<file path="src/rtl/gen_txen_dat_pkg.sv">
// Shared types and constants for gen_txen_dat.
// FSM states, command-word field layout, LFSR seed/taps.
package gen_txen_dat_pkg;

    typedef enum logic [1:0] {
        S_IDLE = 2'd0,
        S_CW   = 2'd1,
        S_GAP  = 2'd2,
        S_DW   = 2'd3
    } state_t;

    localparam int WORD_W = 16;

    // Command word layout: {rt_addr, tr, subaddr, word_cnt}
    localparam int RT_W  = 5;
    localparam int TR_W  = 1;
    localparam int SA_W  = 5;
    localparam int WC_W  = 5;
    localparam int WC_LSB = 0;
    localparam int SA_LSB = WC_LSB + WC_W;
    localparam int TR_LSB = SA_LSB + SA_W;
    localparam int RT_LSB = TR_LSB + TR_W;

    // x^16+x^14+x^13+x^11+1, right-shifting Fibonacci form:
    // feedback from bits 0,2,3,5 enters at bit 15.
    localparam logic [WORD_W-1:0] LFSR_SEED = 16'hACE1;
    localparam logic [WORD_W-1:0] LFSR_TAPS = 16'h002D;

    function automatic logic [WORD_W-1:0] lfsr_step(
        input logic [WORD_W-1:0] w
    );
        return {^(w & LFSR_TAPS), w[WORD_W-1:1]};
    endfunction

endpackage

</file>
<file path="src/rtl/gen_txen_dat_word_src.sv">
// Data-word source: incrementing counter, or LFSR when
// GEN_TXEN_DAT_PRBS_EN is defined. Ports: clk, rst_n, adv (step), word.
module gen_txen_dat_word_src
    import gen_txen_dat_pkg::*;
(
    input  logic              clk,
    input  logic              rst_n,
    input  logic              adv,
    output logic [WORD_W-1:0] word
);

`ifdef GEN_TXEN_DAT_PRBS_EN
    always_ff @(posedge clk or negedge rst_n) begin
        if (!rst_n) begin
            word <= LFSR_SEED;
        end else if (adv) begin
            word <= lfsr_step(word);
        end
    end
`else
    always_ff @(posedge clk or negedge rst_n) begin
        if (!rst_n) begin
            word <= '0;
        end else if (adv) begin
            word <= word + 16'd1;
        end
    end
`endif

endmodule

</file>
<file path="src/rtl/gen_txen_dat.sv">
// Transmit stimulus generator: on st emits CW_TX then DW_TX on DAT framed by txen.
// Ports: clk, rst_n, st in; txen, DAT, CW_TX, DW_TX out. Option: GEN_TXEN_DAT_PRBS_EN.
module gen_txen_dat
    import gen_txen_dat_pkg::*;
#(
    parameter int              BIT_CLKS  = 50,
    parameter int              WORD_BITS = 20,
    parameter int              GAP_CLKS  = 100,
    parameter logic [RT_W-1:0] RT_ADDR   = 5'd1,
    parameter logic [TR_W-1:0] TR_BIT    = 1'b0,
    parameter logic [SA_W-1:0] SUBADDR   = 5'd2,
    parameter logic [WC_W-1:0] WORD_CNT  = 5'd1
) (
    input  logic              clk,
    input  logic              rst_n,
    input  logic              st,
    output logic              txen,
    output logic [WORD_W-1:0] DAT,
    output logic [WORD_W-1:0] CW_TX,
    output logic [WORD_W-1:0] DW_TX
);

    localparam int WORD_CLKS = BIT_CLKS * WORD_BITS;
    localparam int MAX_CLKS  = (WORD_CLKS > GAP_CLKS) ? WORD_CLKS : GAP_CLKS;
    localparam int TW        = $clog2(MAX_CLKS + 1);

    // Timer counts down to zero, so a load of N-1 gives N cycles.
    localparam logic [TW-1:0] WORD_LD = TW'(WORD_CLKS - 1);
    localparam logic [TW-1:0] GAP_LD  = TW'(GAP_CLKS - 1);

    localparam logic [WORD_W-1:0] CW_VAL =
        {RT_ADDR, TR_BIT, SUBADDR, WORD_CNT};

    state_t            state_q, state_d;
    logic [TW-1:0]     timer_q, timer_d;
    logic              txen_d;
    logic [WORD_W-1:0] dat_d;
    logic [WORD_W-1:0] cw_d;
    logic [WORD_W-1:0] dw_d;
    logic              adv;
    logic [WORD_W-1:0] src_word;
    logic              tmr_zero;

    assign tmr_zero = (timer_q == '0);

    gen_txen_dat_word_src u_src (
        .clk   (clk),
        .rst_n (rst_n),
        .adv   (adv),
        .word  (src_word)
    );

    always_ff @(posedge clk or negedge rst_n) begin
        if (!rst_n) begin
            state_q <= S_IDLE;
            timer_q <= '0;
            txen    <= 1'b0;
            DAT     <= '0;
            CW_TX   <= '0;
            DW_TX   <= '0;
        end else begin
            state_q <= state_d;
            timer_q <= timer_d;
            txen    <= txen_d;
            DAT     <= dat_d;
            CW_TX   <= cw_d;
            DW_TX   <= dw_d;
        end
    end

    always_comb begin
        state_d = state_q;
        timer_d = timer_q;
        txen_d  = txen;
        dat_d   = DAT;
        cw_d    = CW_TX;
        dw_d    = DW_TX;
        adv     = 1'b0;
        unique case (state_q)
            S_IDLE: begin
                if (st) begin
                    state_d = S_CW;
                    timer_d = WORD_LD;
                    txen_d  = 1'b1;
                    dat_d   = CW_VAL;
                    cw_d    = CW_VAL;
                    dw_d    = src_word;
                end
            end
            S_CW: begin
                if (tmr_zero) begin
                    state_d = S_GAP;
                    timer_d = GAP_LD;
                    txen_d  = 1'b0;
                    dat_d   = '0;
                end else begin
                    timer_d = timer_q - 1'b1;
                end
            end
            S_GAP: begin
                if (tmr_zero) begin
                    state_d = S_DW;
                    timer_d = WORD_LD;
                    txen_d  = 1'b1;
                    dat_d   = DW_TX;
                end else begin
                    timer_d = timer_q - 1'b1;
                end
            end
            S_DW: begin
                if (tmr_zero) begin
                    // Source steps only once the data word is fully sent.
                    state_d = S_IDLE;
                    timer_d = '0;
                    txen_d  = 1'b0;
                    dat_d   = '0;
                    adv     = 1'b1;
                end else begin
                    timer_d = timer_q - 1'b1;
                end
            end
            default: begin
                state_d = S_IDLE;
            end
        endcase
    end

endmodule

</file>
<file path="config.mk">
export PLATFORM = ihp-sg13g2
export DESIGN_NAME = gen_txen_dat
export DESIGN_NICKNAME = d
export VERILOG_FILES = /design/src/rtl/gen_txen_dat_pkg.sv /design/src/rtl/gen_txen_dat_word_src.sv /design/src/rtl/gen_txen_dat.sv
export SDC_FILE = /design/constraint.sdc
export NUM_CORES = 1
export LEC_CHECK = 0
export ABC_AREA = 1
export BUFFER_PORTS_ARGS = -buffer_cell sg13g2_buf_2
export CORE_AREA = 20 20 116 119
export CTS_CLUSTER_SIZE = 5
export DETAILED_ROUTE_END_ITERATION = 6
export DIE_AREA = 0 0 136 139
export GPL_TIMING_DRIVEN = 0
export PLACE_DENSITY_LB_ADDON = 0.25
export SLEW_MARGIN = 5
export SYNTH_ARGS = -nofsm -noshare
export SYNTH_HDL_FRONTEND = slang
export SYNTH_SLANG_ARGS = --single-unit
</file>
<file path="constraint.sdc">
create_clock -name clk -period 2.1 [get_ports clk]
set_clock_uncertainty 0.05 [all_clocks]
set_input_delay 0.21 -clock clk [delete_from_list [all_inputs] [get_ports clk]]
set_output_delay 0.21 -clock clk [all_outputs]
set_load 0.05 [all_outputs]
</file>
# Yosys cells after proc, flatten, opt, wreduce, memory -nomap -nowiden
# Index checks and enable logic that the tools add are counted.
# totals
ram_bits	0
in_bits	3
word_cells	43
n_memories	0
rom_bits	0
latch_bits	0
out_inout_bits	49
reg_bits	62
# classes
muxes	20
div_mod_pow	0
magnitude_cmp	0
addsub	2
shifts	0
bitwise	0
n_mul	0
n_eq_ne	8
reduce_logical	6
# op_table
cell	n
2-to-1 mux 16 bit	3
one-hot mux 16 bit (3 select lines)	1
2-to-1 mux 10 bit	4
one-hot mux 10 bit (4 select lines)	1
adder 16 x 1 -> 16 bit (second input constant)	1
logical NOT 10 bit	1
subtractor 10 x 1 -> 10 bit (second input constant)	1
2-to-1 mux 2 bit	4
!= test 2 bit (second input constant)	4
one-hot mux 2 bit (4 select lines)	1
2-to-1 mux 1 bit	5
equality test 2 bit (second input constant)	2
AND reduction 4 bit	1
one-hot mux 1 bit (3 select lines)	1
AND reduction 3 bit	1
equality test 2 x 1 -> 1 bit (second input constant)	1
logical NOT 2 bit	1
!= test 2 x 1 -> 1 bit (second input constant)	1
AND reduction 2 bit	1
OR reduction 2 bit	1

# Logic depth before layout (Yosys ltp)
# Gate-level depths: netlist (run 1).
# logic_depth
depth_word	4
mapped_depth	10
depth_no_buf	9

# Cells and area by module
# Synthesis (run 1) repeated with hierarchy kept, for this count alone.
# unflattened
hier_cells	304
area_unflattened_um2	5071.2
# by_module_without_submodules
mod	cells_each	n_inst	area_per_inst_um2	seq_area_each_um2
gen_txen_dat	245	1	3873.7	2204.5
gen_txen_dat_word_src	59	1	1197.5	783.8

# Worst setup path after synthesis (run 1)
# No wires, ideal clock.
# synth_timing
path_type	register -> register
from	register timer_q[0]
to	register u_src.word[13]
path_slack_ps	604
required_ps	1927
path_buffers	1
path_stages_with_launch	9
setup_time_ps	123
arrival_ps	1324
period_less_slack_ps	1496
path_cell_list	dfrbpq_1 -> nor2_2 -> nand4_1 -> nor3_2 -> nand4_1 -> nor3_2 -> buf_8 -> nand2_1 -> xnor2_1
# synth_via
elab_chain_len	3
# synth_rtl
item	line	rtl
from (decl)	gen_txen_dat.sv:35	logic [TW-1:0] timer_q, timer_d;
from (signal assigned)	gen_txen_dat.sv:63	timer_q <= timer_d;
logical NOT 10 bit	gen_txen_dat.sv:44	assign tmr_zero = (timer_q == '0);
2-to-1 mux 1 bit	gen_txen_dat.sv:111	if (tmr_zero) begin
2-to-1 mux 1 bit	gen_txen_dat.sv:79	unique case (state_q)
to (signal assigned)	gen_txen_dat_word_src.sv:25	word <= word + 16'd1;
to (decl)	gen_txen_dat_word_src.sv:9	output logic [WORD_W-1:0] word
# Every way passes these cells.
# A chain may end at the register's enable or synchronous reset.

# Final worst setup path (run 1)
# layout_timing
from	register timer_q[0]
to	register u_src.word[9]
# Same word-level chain as after synthesis.

==> impl_metrics.toml, run 1 <==
[final_layout]
fin_nets = 379
syn_to_final_growth_pct = 20.22
ff_latch_area_sq_um = 2988
layout.cells.non_filler = 377
fin_area_sq_um = 5966
layout-drive-gt1-share = 0.1751
final_util = 0.6609
diodes = 0
multiInputGateArea_sq_um = 1559
fill_cells = 442

[floorplan]
die_w_um = 136
core.rowCount = 25
core_area_sq_um = 9027
nWellTaps = 0
io_pins = 52
die_h_um = 139
initial_core_util = 0.5497
dieArea_sq_um = 18900

[placed_design]
place.gp.congestion = 0.5236
post-place-ws_ns = -0.01822
placed_area_sq_um = 5539
dp_cells = 355
dp_hpwl_mm = 6.791
portBuffers = 38

[sta]
max_slew.worst_pin.slew_ns = 0.2728
fin_crit_sh = 0.9174
hold_violations = 0
rsz0062_at_grt = "no"
drv_fanout = 1
max_freq_mhz = 519.1
fin_hold_ws_ns = 0.07066
period_needed_ns = 1.927
setup_viol = 0
relSlewSlack = 0.8912
fin_ws_ns = 0.1735
drv_slew = 0

[logic_synthesis]
synth-seq-cells = 61
yosys_warnings = 1
ys_seq_area_frac = 0.6022
syn_inst = 285
synth_ff_type = "dfrbpq_1"
ys_types = 23
syn_area_sq_um = 4962
post_synth.cell_area_avg_sq_um = 17.41

[worst_setup_path]
reg2reg_slack_ns = 0.17
r2r_cells = 11
r2r-end = "u_src.word[9]$_DFFE_PN0P_"
critPathRequiredTime_ns = 2.26
worstSetupPathType = "reg -> reg"
timing.rr.start = "timer_q[0]$_DFFE_PN0P_"
crit_arrival_ns = 2.09
cp-end-kind = "flip-flop"
path_max_fanout = 8
start_kind = "flip-flop"

[grt]
antenna_found_initial = 0
grt_usage = 0.06729
grt_max_degree = 17
grt_pass1_wl_mm = 13.70
grt_pass1_vias = 2149
overflow = 0

[clock_network]
cts_tree = "done"
clk_pin_slew_ns = 0.03
clockBufferDepth = 2
root_buffer = "buf_4"
ctsHoldBuffers = 0
clk_latency_ns = 0.33
clock_sinks = 61
numCtsBuffers = 17
htreeDepth = 4

[power_and_ir_drop]
peakVddDrop_mv = 3.692
power.density_nw_per_um2 = 517.7
p_leak_nw = 226.8

[hold_path]
worstHoldStart = "st"
hold_class = "in -> reg"
holdPathStages = 3
whs_endpoint = "timer_q[6]$_DFFE_PN0P_"

[outcome]
outcome = "complete, but fails checks"
violations = "fanout limit"

[routing]
firstDrtPassIters = 4
drt_iter0_markers = 82
ant_nets = 0
drc = 0
drt-total-wl_mm = 8.790
wl_per_cell_um = 23.32
viasPerCell = 5.496
num_vias = 2072

[flow_run]
cap_violations = 0
-- registers in the layout, summed over array words and instances, names as in the netlist --
register and count:
DAT 16, state_q 2, DW_TX 16, CW_TX 1
timer_q 10, u_src.word 16
-- critical path: stages (launching register included) --
cell and delay [ns]:
dfrbpq_1 0.21, nor2_2 0.09, nand4_1 0.11, buf_2 0.12
nor3_2 0.15, nand4_1 0.23, nor3_2 0.17, buf_2 0.18
buf_8 0.10, buf_1 0.18, nand2_1 0.11, xnor2_1 0.10
-- report_power, final --
| part | internal [mW] | switching [mW] |
|---|---|---|
| Sequential | 1.75 | 0.0546 |
| Clock | 0.576 | 0.309 |
| Combinational | 0.132 | 0.268 |
| Total | 2.46 | 0.631 |
-- cell usage after synthesis, drive strengths merged (2+ instances only) --
| library cell | instances | area share |
|---|---|---|
| nor2b | 2 | 0.0037 |
| nand2 | 30 | 0.044 |
| nor2 | 20 | 0.031 |
| nand3 | 28 | 0.051 |
| buf | 23 | 0.038 |
| inv | 40 | 0.044 |
| mux2 | 9 | 0.033 |
| nor3 | 6 | 0.014 |
| o21ai | 34 | 0.062 |
| xnor2 | 14 | 0.041 |
| dfrbpq | 61 | 0.60 |
| nand4 | 4 | 0.0088 |
| nand2b | 3 | 0.0055 |
| a21oi | 7 | 0.013 |
-- stage by stage --
| stage | total power, mW | setup TNS, ns |
|---|---|---|
| after floorplan | 2.093 | 0 |
| after global placement | 2.184 | 0 |
| after detailed placement | 2.206 | -0.03567 |
| after CTS | 3.104 | 0 |
| after global routing | 3.202 | 0 |
| final | 3.089 | 0 |
-- cell usage in the layout, fill, tap and decap left out, drive strengths merged, types with 4 or more instances in the layout --
cell	netlist	routed
nand4	4	4
inv	40	43
nor2	20	20
nor3	6	6
nand2	30	30
o21ai	34	34
buf	23	100
xnor2	14	14
tielo	1	13
mux2	9	9
a21oi	7	7
nand3	28	28
dfrbpq	61	61
-- routing by layer --
metal	routed length, um	global-route usage	vias up
Metal1	-	-	1130
Metal2	4566	0.1573	904
Metal3	4008	0.1156	38
Metal4	215	0	0
Metal5	0	0	-
-- worst max path at each step --
stage | startpoint | endpoint | slack (ns) | cells after the start
4_1_cts | timer_q[0]$_DFFE_PN0P_ | u_src.word[2]$_DFFE_PN0P_ | 0.12 | 11
2_1_floorplan | timer_q[0]$_DFFE_PN0P_ | u_src.word[13]$_DFFE_PN0P_ | 0.60 | 8
3_3_place_gp | timer_q[0]$_DFFE_PN0P_ | u_src.word[12]$_DFFE_PN0P_ | 0.23 | 8
3_5_place_dp | timer_q[0]$_DFFE_PN0P_ | u_src.word[9]$_DFFE_PN0P_ | -0.02 | 10
5_1_grt | timer_q[0]$_DFFE_PN0P_ | u_src.word[7]$_DFFE_PN0P_ | 0.02 | 11
6_report | timer_q[0]$_DFFE_PN0P_ | u_src.word[9]$_DFFE_PN0P_ | 0.17 | 11
-- cell families (layout without fill, tap and decap cells) --
kind of cell | count (synthesis) | after routing | share of synthesized area
compound gates | 44 | 44 | 0.08263
mux | 9 | 9 | 0.03291
xor+xnor | 14 | 14 | 0.04095
other cells | 1 | 13 | 0.001463
flops | 61 | 61 | 0.6022
simple gates | 93 | 93 | 0.1576
buf+inv | 63 | 143 | 0.08227
-- timing repair --
action,CTS,global route
endpoints found under the setup margin,5,5
gates resized for setup,0,1
setup buffers,2,0
-- area by class of cell --
cell class,count,share of cell area
Inverter,40,0.03680
Buffer,23,0.03163
Timing Repair Buffer,60,0.08516
Clock buffer,17,0.06569
Tie cell,13,0.01582
Sequential cell,61,0.5009
Clock inverter,3,0.002737
Multi-Input combinational cell,160,0.2613
Note: power is estimated with default switching activity, not from simulation.
==> inputs of run 2 (changes only) <==
ABC_AREA = default   (was 1)
CORE_AREA = 20 20 119 122   (was 20 20 116 119)
DIE_AREA = 0 0 139 142   (was 0 0 136 139)
==> run 2 against run 1 <==
  * The flow still finishes with violations (fanout limit)
  * Worst setup slack better by 0.24 ns
  * Clock-buffer cell count unchanged
  * Hold slack improved by 0.033 ns
  * Die area is 4.4% higher
  * Non-clock buffer count up 3
  * Critical path depth is 1 lower
  * Wire length up 0.40%
  * Sequential share of layout area shrank 2.6 points
  * Register-to-register slack improved by 0.24 ns
  * Clock power rose by 1%
==> impl_metrics.toml, run 2 <==
[routing]
ant_nets = 0
drc = 0
drt_iter0_markers = 146
wl_per_cell_um = 25.14
viasPerCell = 5.875
firstDrtPassIters = 4
drt-total-wl_mm = 8.825
num_vias = 2062

[grt]
antenna_found_initial = 0
overflow = 0
grt_pass1_wl_mm = 13.66
grt_usage = 0.06415
grt_max_degree = 17
grt_pass1_vias = 2109

[worst_setup_path]
reg2reg_slack_ns = 0.41
start_kind = "flip-flop"
cp-end-kind = "flip-flop"
crit_arrival_ns = 1.85
worstSetupPathType = "reg -> reg"
critPathRequiredTime_ns = 2.26
path_max_fanout = 8

[sta]
fin_crit_sh = 0.8037
drv_slew = 0
drv_fanout = 1
fin_ws_ns = 0.4122
hold_violations = 0
fin_setup_tns_ns = 0
setup_viol = 0
period_needed_ns = 1.688
max_slew.worst_pin.slew_ns = 0.2846
rsz0062_at_grt = "no"
max_freq_mhz = 592.5
relSlewSlack = 0.8865

[logic_synthesis]
ys_types = 35
syn_area_sq_um = 5311
synth_ff_type = "dfrbpq_1"
post_synth.cell_area_avg_sq_um = 20.35
synth-seq-cells = 61
synth_largest_area_cell = "dfrbpq_1"
yosys_warnings = 1
ys_top_cells_by_area = "dfrbpq_1 56%, mux2_1 7.9%, xor2_1 3.6%, buf_1 2.9%, nor3_2 2.8%"
synth.most_common_cell = "dfrbpq_1"
ys_seq_area_frac = 0.5627
yosysTopAreaCellShare = 0.5627
synthTopCellsByCount = "61 x dfrbpq_1, 23 x mux2_1, 21 x buf_1"
syn_inst = 261

[floorplan]
core_area_sq_um = 9671
io_pins = 52
nWellTaps = 0
die_w_um = 139
core.rowCount = 26
initial_core_util = 0.5492
dieArea_sq_um = 19740
die_h_um = 142

[power_and_ir_drop]
clkPwrFrac = 0.359
peakVddDrop_mv = 2.488
power.density_nw_per_um2 = 397.5
p_int_mw = 2.139
power_switching_uw = 363.3
p_sw_frac = 0.1452
p_leak_nw = 249.8
power_frac_comb = 0.020
pwr-share-seq = 0.621

[clock_network]
root_buffer = "buf_4"
clock_sinks = 61
clk_latency_ns = 0.33
htreeDepth = 4
ctsHoldBuffers = 0
cts_resized = 0
clockBufferDepth = 2
clk_pin_slew_ns = 0.03
post-cts-setup-buffer-count = 0
numCtsBuffers = 17
cts_tree = "done"

[final_layout]
layout.cells.non_filler = 351
multiInputGateArea_sq_um = 1974
fill_cells = 480
final_cell_mix = "61 x dfrbpq_1, 41 x buf_1, 40 x buf_2"
ff_latch_area_sq_um = 2988
final_common_cell = "dfrbpq_1"
syn_to_final_growth_pct = 18.55
fin_nets = 353
diodes = 0
layout-drive-gt1-share = 0.2279
reg_top3 = "DAT: 16 flops, DW_TX: 16 flops, u_src.word: 16 flops"

[placed_design]
portBuffers = 38
place.gp.congestion = 0.5049
post-place-ws_ns = 0.4240
dp_hpwl_mm = 6.919
dp_cells = 331

[outcome]
violations = "fanout limit"
outcome = "complete, but fails checks"

[flow_run]
cap_violations = 0

[hold_path]
hold_class = "in -> reg"
[run 2: cell type report]
type                    count  share of cell area
tie cells                  13             0.01499
flip-flops and latches     61              0.4746
clock inverters             3            0.002594
repair buffers             58             0.07781
plain buffers              28             0.04640
inverters                   9            0.007781
clock buffers              17             0.06225
multi-input cells         162              0.3135
[run 2: worst paths after layout]
path,from,endpoint,cells past startpoint
setup / recovery,state_q[0]$_DFFE_PN0P_,DAT[13]$_DFFE_PN0P_,10
hold / removal,st,timer_q[2]$_DFFE_PN0P_,3
setup reg to reg,state_q[0]$_DFFE_PN0P_,DAT[13]$_DFFE_PN0P_,10
hold reg to reg,u_src.word[15]$_DFFE_PN0P_,u_src.word[15]$_DFFE_PN0P_,1
max in group asynchronous,rst_n,u_src.word[2]$_DFFE_PN0P_,4
min in group asynchronous,rst_n,DAT[8]$_DFFE_PN0P_,3
[run 2: cells by family (layout without fill, tap and decap cells)]
logic type / Yosys count / in the layout / share of synthesized area
AOI/OAI and AO/OA: 30 / 30 / 0.05360
xor gates and xnor gates: 17 / 17 / 0.04647
buffers and inverters: 37 / 115 / 0.06423
DFF: 61 / 61 / 0.5627
muxes: 29 / 29 / 0.1011
other: 1 / 13 / 0.001367
and+or+nand+nor: 86 / 86 / 0.1705
[run 2: worst max-delay path, stage by stage (launching register included)]
cell and delay (ns):
dfrbpq_1 0.20, buf_8 0.08, buf_1 0.17, or2_1 0.12, buf_2 0.11, nand2_1 0.09, o21ai_1 0.15, buf_8 0.13
buf_16 0.07, buf_1 0.19, mux2_1 0.21
[run 2: through the flow]
step	power [mW]	cell area, sq um	util	hold WS, ns
4_1_cts	2.515	6296	0.6510	0.09504
6_report	2.503	6296	0.6510	0.1035
5_1_grt	2.562	6296	0.6510	0.08593
3_3_place_gp	1.614	5743	0.5938	0.2165
3_5_place_dp	1.618	5888	0.6088	0.2197
2_1_floorplan	1.598	5398	-	0.2056
[run 2: power groups by stage]
stage	sequential (mW)	clock, mW	combinational (mW)
2_1_floorplan	1.57	0	0.0275
3_3_place_gp	1.57	0	0.0435
3_5_place_dp	1.57	0	0.0485
4_1_cts	1.55	0.912	0.0487
5_1_grt	1.55	0.955	0.0537
6_report	1.55	0.899	0.0495
[run 2: routing by layer]
metal   track usage  vias up  wire length, um
Metal1            -     1112                -
Metal2       0.1601      915             4632
Metal3       0.1040       35             4060
Metal4            0        0              132
Metal5            0        -                0
==> inputs of run 3 (changes only) <==
clock period = 1.8 ns   (was 2.1 ns; I/O delays follow)
==> run 3 against run 2 <==
  * The run still ends with fanout limit unresolved
  * Wire length about the same
  * Flip-flop and latch count unchanged
  * Final cell count unchanged
  * Sequential power up 17%
  * Power up 17%
==> impl_metrics.toml, run 3 (same netlist as run 2, synthesis figures left out) <==
[flow_run]
cap_violations = 0

[final_layout]
layout.cells.non_filler = 351
final_cell_mix = "61 x dfrbpq_1, 41 x buf_2, 40 x buf_1"
reg_top3 = "DAT: 16 flops, DW_TX: 16 flops, u_src.word: 16 flops"
diodes = 0
syn_to_final_growth_pct = 18.59
final_common_cell = "dfrbpq_1"
final_util = 0.6512
layout-drive-gt1-share = 0.2308
fin_nets = 353

[worst_setup_path]
worstSetupPathType = "reg -> reg"
start_kind = "flip-flop"
crit_arrival_ns = 1.79
cp_top_family = "buffers and inverters"
crit_top_cell = "buf_1"
critPathRequiredTime_ns = 1.96
crit_path_max_incr_delay_ns = 0.20
crit_buf_inv = 5
path_cells = "buf_8 -> buf_1 -> nor2b_1 -> nand3_1 -> buf_2 -> buf_4 -> buf_1 -> nor3_1 -> xor2_1"
crit_slowest_cell = "dfrbpq_1"
path_max_fanout = 8
cp-end-kind = "flip-flop"

[placed_design]
portBuffers = 38
dp_cells = 331
place.gp.congestion = 0.5049
dp_hpwl_mm = 6.919

[clock_network]
clockBufferDepth = 2
numCtsBuffers = 17
clock_sinks = 61
clk_latency_ns = 0.33
clk_pin_slew_ns = 0.03
ctsHoldBuffers = 0
htreeDepth = 4
root_buffer = "buf_4"
cts_tree = "done"

[sta]
period_needed_ns = 1.632
fin_setup_tns_ns = 0
relSlewSlack = 0.8865
max_freq_mhz = 612.8
drv_fanout = 1
fin_crit_sh = 0.9066
drv_slew = 0
max_slew.worst_pin.slew_ns = 0.2846
hold_violations = 0
setup_viol = 0
rsz0062_at_grt = "no"

[floorplan]
nWellTaps = 0
dieArea_sq_um = 19740
die_w_um = 139
die_h_um = 142
core.rowCount = 26
core_area_sq_um = 9671
io_pins = 52
initial_core_util = 0.5492

[power_and_ir_drop]
finalPower_mw = 2.919
pwr-share-seq = 0.621
p_leak_nw = 249.9
p_sw_frac = 0.1450
clkPwrFrac = 0.359
power_frac_comb = 0.020
power.density_nw_per_um2 = 463.5
p_int_mw = 2.496
power_switching_uw = 423.2
peakVddDrop_mv = 2.903

[grt]
antenna_found_initial = 0
overflow = 0
grt_max_degree = 17
grt_pass1_vias = 2109
grt_usage = 0.06415
grt_pass1_wl_mm = 13.66

[routing]
drc = 0
drt_iter0_markers = 144
wl_per_cell_um = 25.15
ant_nets = 0
num_vias = 2059
drt-total-wl_mm = 8.828
firstDrtPassIters = 4
viasPerCell = 5.866

[outcome]
outcome = "complete, but fails checks"
violations = "fanout limit"

[hold_path]
hold_class = "in -> reg"
==> run 3: changes by cell type in the layout (fill, tap and decap cells not counted) <==
| cell | before | now |
|---|---|---|
| buf_2 | 40 | 41 |
| buf_1 | 41 | 40 |
==> run 3: layout make-up <==
class | count | area [sq um]
fillers | 480 | 3373
flip-flops and latches | 61 | 2988
multi-input cells | 162 | 1974
repair buffers | 58 | 491.7
clock buffers | 17 | 391.9
plain buffers | 28 | 292.1
tie cells | 13 | 94.35
inverters | 9 | 48.99
clock inverters | 3 | 16.33
==> run 3: final timing paths <==
path                       slack, ns  cells past startpoint                    endpoint                  startpoint
setup / recovery                0.17                      9  u_src.word[10]$_DFFE_PN0P_      state_q[0]$_DFFE_PN0P_
hold / removal                  0.07                      3      timer_q[2]$_DFFE_PN0P_                          st
setup reg to reg                0.17                      9  u_src.word[10]$_DFFE_PN0P_      state_q[0]$_DFFE_PN0P_
hold reg to reg                 0.22                      1  u_src.word[15]$_DFFE_PN0P_  u_src.word[15]$_DFFE_PN0P_
max in group asynchronous       1.05                      4   u_src.word[2]$_DFFE_PN0P_                       rst_n
min in group asynchronous       0.29                      3          DAT[8]$_DFFE_PN0P_                       rst_n
==> run 3: worst register-to-register path, stage delays in order (launching register included) <==
cell	delay [ns]
dfrbpq_1	0.20
buf_8	0.08
buf_1	0.16
nor2b_1	0.20
nand3_1	0.11
buf_2	0.14
buf_4	0.10
buf_1	0.18
nor3_1	0.17
xor2_1	0.12
==> run 3: power groups by stage <==
stage               combinational [mW]  clock [mW]  sequential, mW
floorplan                       0.0321           0            1.83
global placement                0.0507           0            1.83
detailed placement              0.0566           0            1.83
CTS                             0.0568        1.06            1.81
global route                    0.0626        1.11            1.81
finish                          0.0578        1.05            1.81
==> run 3: per-stage QoR <==
step	cell area [sq um]	setup slack, ns	hold slack, ns
global route	6298	0.05402	0.05593
finish	6298	0.1682	0.07408
global placement	5743	0.4640	0.2165
CTS	6296	0.1198	0.06504
detailed placement	5888	0.1240	0.2197
floorplan	5398	0.4452	0.2056
==> run 3: layer usage <==
metal,track usage,up-vias,part of all wire,wire length [um]
Metal5,0,-,0,0
Metal4,0,0,0.016,137
Metal3,0.1040,35,0.46,4061
Metal2,0.1601,913,0.52,4629
Metal1,-,1111,-,-
==> run 3: what timing repair did <==
item | 4_1_cts | 5_1_grt
setup buffers | 0 | 0
setup endpoints to repair | 0 | 1
resized for setup | 0 | 1
